$ cat src/rtl/ycbcr422_to_rgb.sv
// YCbCr 4:2:2 to RGB888 converter.
// Beats arrive as {chroma, Y}. Two beats form a pixel pair that shares one
// Cb/Cr sample. Each complete pair is issued as two pixels on consecutive
// cycles into a 4-stage full-range BT.601 matrix (coefficients x256) with
// clamping. Handshake: there is no backpressure. src_valid qualifies a beat
// in the cycle it is high. dst_valid qualifies dst_data in the cycle it is
// high. dst_data holds its last value while dst_valid is low.
module ycbcr422_to_rgb #(
    parameter bit CB_FIRST = 1'b1
) (
    input  logic        clk,
    input  logic        rst_n,
    input  logic        src_valid,
    input  logic        src_sol,
    input  logic [15:0] src_data,
    output logic        dst_valid,
    output logic [23:0] dst_data
);

    // Pair tracker and chroma reassembly
    logic       ph;        // 0: next beat is beat0, 1: next beat is beat1
    logic       pend;      // second pixel of an issued pair still to issue
    logic [7:0] y0;
    logic [7:0] c0;
    logic [7:0] yh;
    logic [7:0] cb_h;
    logic [7:0] cr_h;

    logic       is_beat0;
    logic       is_beat1;
    logic [7:0] cb_now;
    logic [7:0] cr_now;

    // S0 issue register
    logic       s0_valid;
    logic [7:0] s0_y;
    logic [7:0] s0_cb;
    logic [7:0] s0_cr;

    // S1 products
    logic               s1_valid;
    logic signed [17:0] s1_base;
    logic signed [17:0] s1_pr;    // 359*dcr
    logic signed [17:0] s1_pgb;   // 88*dcb
    logic signed [17:0] s1_pgr;   // 183*dcr
    logic signed [17:0] s1_pb;    // 454*dcb

    // S2 sums
    logic               s2_valid;
    logic signed [19:0] s2_r;
    logic signed [19:0] s2_g;
    logic signed [19:0] s2_b;

    // S1 combinational terms
    logic signed [8:0]  dcb_c;
    logic signed [8:0]  dcr_c;
    logic signed [17:0] base_c;

    // Shift right by 8 (arithmetic) and saturate to the 0..255 range.
    function automatic logic [7:0] clamp8(input logic signed [19:0] v);
        logic signed [19:0] s;
        s = v >>> 8;
        if (s < 20'sd0) begin
            return 8'd0;
        end else if (s > 20'sd255) begin
            return 8'd255;
        end else begin
            return s[7:0];
        end
    endfunction

    // Beat classification: src_sol forces a beat0 and drops any orphan beat0.
    always_comb begin
        is_beat0 = src_valid && (src_sol || !ph);
        is_beat1 = src_valid && ph && !src_sol;
        cb_now   = CB_FIRST ? c0 : src_data[15:8];
        cr_now   = CB_FIRST ? src_data[15:8] : c0;
    end

    // Front end: latch beat0, issue pixel0 on beat1, issue pixel1 the cycle after.
    always_ff @(posedge clk or negedge rst_n) begin
        if (!rst_n) begin
            ph       <= 1'b0;
            pend     <= 1'b0;
            y0       <= 8'd0;
            c0       <= 8'd0;
            yh       <= 8'd0;
            cb_h     <= 8'd0;
            cr_h     <= 8'd0;
            s0_valid <= 1'b0;
            s0_y     <= 8'd0;
            s0_cb    <= 8'd0;
            s0_cr    <= 8'd0;
        end else begin
            if (is_beat0) begin
                y0 <= src_data[7:0];
                c0 <= src_data[15:8];
                ph <= 1'b1;
            end
            // A beat1 cannot coincide with pend: pend always follows a beat1,
            // which returns ph to 0.
            if (is_beat1) begin
                ph       <= 1'b0;
                yh       <= src_data[7:0];
                cb_h     <= cb_now;
                cr_h     <= cr_now;
                pend     <= 1'b1;
                s0_valid <= 1'b1;
                s0_y     <= y0;
                s0_cb    <= cb_now;
                s0_cr    <= cr_now;
            end else if (pend) begin
                pend     <= 1'b0;
                s0_valid <= 1'b1;
                s0_y     <= yh;
                s0_cb    <= cb_h;
                s0_cr    <= cr_h;
            end else begin
                s0_valid <= 1'b0;
            end
        end
    end

    // Chroma offsets and luma base for the S1 multipliers.
    always_comb begin
        dcb_c  = $signed({1'b0, s0_cb}) - 9'sd128;
        dcr_c  = $signed({1'b0, s0_cr}) - 9'sd128;
        base_c = $signed({2'b00, s0_y, 8'h80});  // 256*Y + 128
    end

    // S1: coefficient products.
    always_ff @(posedge clk or negedge rst_n) begin
        if (!rst_n) begin
            s1_valid <= 1'b0;
            s1_base  <= 18'sd0;
            s1_pr    <= 18'sd0;
            s1_pgb   <= 18'sd0;
            s1_pgr   <= 18'sd0;
            s1_pb    <= 18'sd0;
        end else begin
            s1_valid <= s0_valid;
            s1_base  <= base_c;
            s1_pr    <= 18'sd359 * 18'(dcr_c);
            s1_pgb   <= 18'sd88  * 18'(dcb_c);
            s1_pgr   <= 18'sd183 * 18'(dcr_c);
            s1_pb    <= 18'sd454 * 18'(dcb_c);
        end
    end

    // S2: per-channel sums, wide enough that no combination can overflow.
    always_ff @(posedge clk or negedge rst_n) begin
        if (!rst_n) begin
            s2_valid <= 1'b0;
            s2_r     <= 20'sd0;
            s2_g     <= 20'sd0;
            s2_b     <= 20'sd0;
        end else begin
            s2_valid <= s1_valid;
            s2_r     <= 20'(s1_base) + 20'(s1_pr);
            s2_g     <= 20'(s1_base) - 20'(s1_pgb) - 20'(s1_pgr);
            s2_b     <= 20'(s1_base) + 20'(s1_pb);
        end
    end

    // S3: shift, clamp and register the output; data holds between valid pixels.
    always_ff @(posedge clk or negedge rst_n) begin
        if (!rst_n) begin
            dst_valid <= 1'b0;
            dst_data  <= 24'd0;
        end else begin
            dst_valid <= s2_valid;
            if (s2_valid) begin
                dst_data <= {clamp8(s2_r), clamp8(s2_g), clamp8(s2_b)};
            end
        end
    end

endmodule
$ cat config.mk
export PLATFORM = ihp-sg13g2
export DESIGN_NAME = ycbcr422_to_rgb
export DESIGN_NICKNAME = d
export VERILOG_FILES = /design/src/rtl/ycbcr422_to_rgb.sv
export SDC_FILE = /design/constraint.sdc
export NUM_CORES = 1
export LEC_CHECK = 0
export BUFFER_PORTS_ARGS = -buffer_cell sg13g2_buf_2
export CAP_MARGIN = 0
export CELL_PAD_IN_SITES_DETAIL_PLACEMENT = 0
export CELL_PAD_IN_SITES_GLOBAL_PLACEMENT = 1
export CORE_MARGIN = 20
export CORE_UTILIZATION = 50
export DETAILED_ROUTE_END_ITERATION = 10
export PLACE_DENSITY = 0.82
export SETUP_SLACK_MARGIN = 0.1
export SLEW_MARGIN = 0
export SYNTH_ARGS = -nofsm -noshare
export SYNTH_HDL_FRONTEND = slang
export SYNTH_SLANG_ARGS = --single-unit
$ cat constraint.sdc
create_clock -name clk -period 2.6 [get_ports clk]
set_input_delay 0.26 -clock clk [delete_from_list [all_inputs] [get_ports clk]]
set_output_delay 0.26 -clock clk [all_outputs]
set_load 0.005 [all_outputs]
==> results of run 1 <==
==> worst max-delay path, cell delays in order (launching register included) <==
cell	delay [ns]
dfrbpq_2	0.24
buf_8	0.10
nor2b_1	0.20
mux2_1	0.19
a21o_1	0.12
a22oi_1	0.08
a221oi_1	0.20
buf_2	0.14
nand3_1	0.15
a21o_1	0.17
nor4_2	0.14
nor4_2	0.11
nor2_2	0.12
buf_2	0.11
a21o_1	0.07
nand4_1	0.10
==> final cells by class <==
class / instances / area, sq um
fill: 2616 / 20400
multi-input combinational: 1245 / 13560
sequential: 182 / 8930
timing repair buffer: 328 / 2718
clock buffer: 49 / 1504
inverter: 72 / 402.8
clock inverter: 10 / 54.43
tie: 1 / 7.258
==> cells by family after synthesis <==
group	synth area share
mux	0.08005
simple gates	0.1829
buf+inv	0.08590
compound gates	0.1785
other cells	0.0002962
xor+xnor	0.1084
flops	0.3639
==> repair_timing <==
action	in CTS	in global routing
hold buffers	0	0
setup endpoints to repair	0	14
gates resized for setup	0	77
setup buffers	0	62
==> through the flow <==
stage	worst slack (ns)	cells	hold WS [ns]
5_1_grt	-0.009702	1887	0.02463
6_report	0.1926	1887	0.07929
3_3_place_gp	0.1811	1766	0.1852
4_1_cts	0.1073	1825	0.05533
2_1_floorplan	0.4277	1686	0.1836
3_5_place_dp	0.1428	1766	0.1853
==> layer usage <==
metal   part of all wire  up-vias
Metal1                 -     6249
Metal4             0.059        8
Metal2              0.51     5601
Metal5           0.00044        -
Metal3              0.44      449
==> layout by cell type (no fill, tap or decap), types with 9 or more instances in the layout <==
master / count
a21o_1: 37
inv_1: 78
buf_16: 16
xor2_1: 42
a21oi_1: 148
buf_2: 88
o21ai_1: 149
nand3_1: 36
nor2_1: 131
a22oi_1: 40
nand2_1: 132
mux2_1: 106
or2_1: 18
nor3_1: 22
buf_8: 39
nor2b_1: 43
dfrbpq_1: 174
buf_4: 11
buf_1: 223
nand2b_1: 39
a221oi_1: 47
nand4_1: 12
xnor2_1: 141
and2_1: 30
nor4_1: 11
nor2b_2: 9
==> path summary, 6_finish.rpt <==
path,start,endpoint,slack (ns),cells after the start
min in group asynchronous,rst_n,ph,0.17,1
hold reg to reg,s1_valid,s2_valid,0.19,0
hold / removal,src_data[9],c0[1],0.08,2
setup / recovery,s0_cr[0],s1_pr[14],0.19,15
setup reg to reg,s0_cr[0],s1_pr[14],0.19,15
max in group asynchronous,rst_n,dst_data[5],1.68,4
==> sequential cells by signal, summed over array words and instances (netlist names), 11 cells and up <==
signal	cells
s1_pgr	16
dst_data	24
s2_g	11
s2_r	11
s2_b	11
s1_pgb	12
==> reports/results.tsv, run 1 <==
stage	metric	value	unit
clock_network	cts bufs inserted	49	
die	die area	68320	sq um
detailed_routing	WL Metal4	2938	microns
die	Die X	261.4	microns
clock_network	CTS max path bufs	3	
synthesis	#FFs+latches synth	182	
synthesis	synth top area cells	dfrbpq_1, xnor2_1, mux2_1	
global_routing	initial antenna violation count	0	
layout	Area growth, synth to finish	10.90	%
timing	RSZ-0062 raised after global routing	true	
timing	final worst path period share	0.9259	
clock_network	CTS root buffer	buf_8	
synthesis	Syn Nets	1706	
synthesis	top cell type's share of synthesized area	0.3639	
synthesis	Ys Warns	1	
setup_path	Critical Path Source Type	register	
placement	Post-DP HPWL	38770	microns
timing	worst clock skew	0.02384	ns
global_routing	vias in the first global route	12036	
synthesis	top cells by count, synth	dfrbpq_1, a21oi_1, o21ai_1	
synthesis	syn_area_per_cell	14.53	sq um
layout	Finished Cell Area	27170	sq um
layout	nets	1899	
timing	crit path time final	2.407	ns
placement	Post-DP Area	24860	sq um
timing	Slew Limit Fails	0	
global_routing	global-route wire length before repair	78490	microns
placement	RePlAce Congestion	0.5396	
timing	Final Hold Viols	0	
timing	Fmax achieved	415.4	MHz
timing	final setup TNS	0	ns
die	Die H	261.4	microns
global_routing	gr ovfl total	0	
detailed_routing	wire length per cell	26.52	microns
clock_network	clock sink count	182	
clock_network	CTS tree	built	
global_routing	Metal2 usage	0.2374	
placement	port bufs	44	
global_routing	global-route Metal4 utilization	0.004475	
global_routing	Metal3 global-route usage	0.1477	
status	failing checks	fanout limit	
detailed_routing	wire length on Metal3	21770	microns
detailed_routing	drt drc	0	
setup_path	WP data arrival	2.64	ns
hold_path	Hold Path Class	input port to register	
detailed_routing	drt pass-1 iters	5	
clock_network	H-tree Lvls	5	
die	initial core utilization	0.5151	
setup_path	Worst Path Max Fanout	7	
die	CORE AREA	47570	sq um
synthesis	mapped cell area	24500	sq um
global_routing	busiest grt layer	Metal2	
clock_network	Clk Latency, worst-skew pair	0.38	ns
die	io pins	45	
die	Tap Count	0	
detailed_routing	vias per cell	6.522	
synthesis	post-synth top area cell	dfrbpq_1	
detailed_routing	Initial DRC Count	824	
flow_run	max_cap viols	0	
timing	Slew HR	0.8306	
synthesis	Post-Syn Instances	1686	
detailed_routing	wl on Metal2	25310	microns
setup_path	CP Capture Type	register	
clock_network	Worst-path clk slew	0.03	ns
status	outcome	complete, but fails checks	
setup_path	WS Path Type	register to register	
layout	post-layout util	0.5712	
synthesis	dominant synthesized flop cell	dfrbpq_1	
detailed_routing	Antenna Nets Post-Route	0	
timing	max-fanout violation count	1	
detailed_routing	drt total wl	50050	microns
global_routing	Total GRT Usage	0.09489	
layout	Antenna diodes	0	
setup_path	Worst EP required	2.83	ns
detailed_routing	vias	12307	
synthesis	share of the yosys chip area belonging to registers	0.3639	
timing	Worst Max-Slew Pin Slew	0.4249	ns
die	Rows	57	
timing	final setup violation count	0	
synthesis	Synth cell types	39	
synthesis	most common cell in the netlist	dfrbpq_1	
layout	share of post-route cells with drive strength above 1	0.1076	
global_routing	largest net degree at the start of global routing	17	
Power of run 1 is left out: the tool's default activity adds up to more than one toggle a clock period on the data nets, which glitch-free logic cannot reach.
==> run 2: changes to the inputs <==
--- a/config.mk
+++ b/config.mk
@@ -5,12 +5,13 @@
 export SDC_FILE = /design/constraint.sdc
 export NUM_CORES = 1
 export LEC_CHECK = 0
+export ABC_AREA = 1
 export BUFFER_PORTS_ARGS = -buffer_cell sg13g2_buf_2
 export CAP_MARGIN = 0
 export CELL_PAD_IN_SITES_DETAIL_PLACEMENT = 0
 export CELL_PAD_IN_SITES_GLOBAL_PLACEMENT = 1
 export CORE_MARGIN = 20
-export CORE_UTILIZATION = 50
+export CORE_UTILIZATION = 49
 export DETAILED_ROUTE_END_ITERATION = 10
 export PLACE_DENSITY = 0.82
 export SETUP_SLACK_MARGIN = 0.1
==> reports/results.tsv, run 2 <==
stage	metric	value	unit
status	outcome	complete, but fails checks	
status	failing checks	fanout limit	
detailed_routing	wire length per cell	21.12	microns
layout	Antenna diodes	0	
setup_path	most frequent CP cell	nand2_1	
global_routing	vias in the first global route	8821	
synthesis	top cells by count, synth	nand2_1, dfrbpq_1, inv_1	
clock_network	clock sink count	182	
global_routing	global-route wire length before repair	53620	microns
synthesis	Ys Warns	1	
global_routing	gr ovfl total	0	
die	Tap Count	0	
die	CORE AREA	40870	sq um
setup_path	CP Capture Type	register	
setup_path	Worst EP required	2.85	ns
timing	worst clock skew	0.006127	ns
synthesis	share of the yosys chip area belonging to registers	0.4358	
layout	Fill cells	2287	
timing	Worst Max-Slew Pin Slew	0.3710	ns
synthesis	syn_area_per_cell	14.15	sq um
die	die area	59700	sq um
die	Die X	244.3	microns
setup_path	WS Path Type	register to register	
synthesis	most common cell in the netlist	nand2_1	
layout	most common cell after layout, fill and taps aside	nand2_1	
clock_network	Clk Latency, worst-skew pair	0.37	ns
clock_network	Worst-path clk slew	0.03	ns
die	Rows	53	
clock_network	CTS root buffer	buf_8	
detailed_routing	Initial DRC Count	354	
setup_path	Cell Chain, Critical Path	buf_1 -> nand2_1 -> inv_1 -> nor2_1 -> nor2_1 -> nand3_1 -> nand2_1 -> nand2_1 -> nand2_1 -> nand2_1 -> a21oi_1 -> nand2_1 -> nand2_1 -> nand2_2 -> a21oi_2 -> nand2_2 -> nand2_2 -> nand3_1 -> nand2_2 -> nand2_2 -> nand2_1 -> nand2_1	
timing	Slew Limit Fails	0	
setup_path	Worst Path Max Fanout	6	
detailed_routing	drt total wl	33430	microns
layout	share of post-route cells with drive strength above 1	0.1087	
synthesis	Syn Nets	1466	
timing	Final Hold Viols	0	
clock_network	CTS max path bufs	3	
synthesis	top cell type's share of synthesized area	0.4358	
setup_path	WP buf/inv	2	
placement	port bufs	44	
synthesis	dominant synthesized flop cell	dfrbpq_1	
detailed_routing	vias per cell	5.673	
placement	RePlAce Congestion	0.4851	
synthesis	Synth cell types	36	
clock_network	cts bufs inserted	49	
layout	Top reg by flops	dst_data	
timing	final setup violation count	0	
synthesis	#FFs+latches synth	182	
timing	max-fanout violation count	1	
global_routing	Total GRT Usage	0.07634	
detailed_routing	vias	8981	
placement	Post-DP HPWL	26970	microns
synthesis	post-synth top area cell	dfrbpq_1	
synthesis	Post-Syn Instances	1446	
layout	Largest regs	dst_data: 24 flops, s1_pgr: 16 flops, s1_pgb: 12 flops	
clock_network	H-tree Lvls	5	
clock_network	hold_buf cts	0	
layout	most frequent cells in the layout	nand2_1, dfrbpq_1, inv_1, o21ai_1, xnor2_1	
hold_path	Hold Path Class	input port to register	
die	io pins	45	
setup_path	Largest stage delay, worst path	0.22	ns
layout	Area growth, synth to finish	9.799	%
flow_run	max_cap viols	0	
die	initial core utilization	0.5006	
layout	Largest register FFs	24	
global_routing	initial antenna violation count	0	
setup_path	crit-path leading delay family	simple AND/OR/NAND/NOR gates	
timing	RSZ-0062 raised after global routing	false	
synthesis	synth top area cells	dfrbpq_1, nand2_1, xnor2_1	
timing	final worst path period share	0.8637	
timing	crit path time final	2.246	ns
global_routing	largest net degree at the start of global routing	17	
synthesis	mapped cell area	20460	sq um
detailed_routing	drt drc	0	
layout	nets	1595	
setup_path	WP data arrival	2.50	ns
die	Die H	244.3	microns
setup_path	slowest cell on the critical path	dfrbpq_1	
setup_path	Critical Path Source Type	register	
timing	final setup TNS	0	ns
timing	Slew HR	0.8521	
detailed_routing	Antenna Nets Post-Route	0	
clock_network	CTS tree	built	
timing	Fmax achieved	445.3	MHz
detailed_routing	drt pass-1 iters	4	
==> run 2: layer usage <==
metal,routed length [microns],GRT usage
Metal4,888,0.001107
Metal2,18070,0.1894
Metal5,0,0
Metal3,14470,0.1219
==> run 2: metrics by stage <==
step | std cells | cell area (sq um) | util | hold slack, ns | worst slack, ns
final | 1583 | 22470 | 0.5497 | 0.04239 | 0.3544
after global placement | 1518 | 20830 | 0.5098 | 0.1860 | 0.2918
after detailed placement | 1518 | 20830 | 0.5098 | 0.1862 | 0.2730
after CTS | 1577 | 22390 | 0.5479 | 0.01412 | 0.2583
after global routing | 1583 | 22470 | 0.5497 | 0.007451 | 0.1019
after floorplan | 1446 | 20460 | - | 0.1836 | 0.6390
==> run 2: what timing repair did <==
action / 4_1_cts / 5_1_grt
resized for setup: 0 / 4
setup endpoints to repair: 0 / 8
setup buffers: 0 / 6
==> run 2: cell type report <==
cell class | count | area [sq um] | area share
Timing Repair Buffer | 118 | 959.8 | 0.04272
Inverter | 168 | 970.7 | 0.04321
Clock buffer | 49 | 1504 | 0.06695
Multi-Input combinational cell | 1055 | 10050 | 0.4474
Sequential cell | 182 | 8918 | 0.3969
Tie cell | 1 | 7.258 | 0.0003230
Clock inverter | 10 | 54.43 | 0.002423
==> run 2: final timing paths <==
path	to	start	cells after the start	slack, ns
max in group asynchronous	c0[4]	rst_n	4	1.64
worst max register to register	s1_pr[14]	s0_cr[2]	22	0.35
worst min register to register	s2_valid	s1_valid	0	0.20
worst max-delay path	s1_pr[14]	s0_cr[2]	22	0.35
worst min-delay path	ph	src_valid	2	0.04
min in group asynchronous	s0_cr[6]	rst_n	2	0.36
==> run 2: logic make-up (layout without fill, tap and decap cells) <==
kind of cell / Yosys count / in the layout / share of synthesized area
AND/OR/NAND/NOR: 640 / 640 / 0.2531
AO/OA/AOI/OAI: 231 / 231 / 0.1060
buffers and inverters: 208 / 345 / 0.07280
flip-flops: 182 / 182 / 0.4358
XOR/XNOR: 176 / 176 / 0.1249
multiplexers: 8 / 8 / 0.007094
other: 1 / 1 / 0.0003547
Power of run 2 is left out for the same reason.
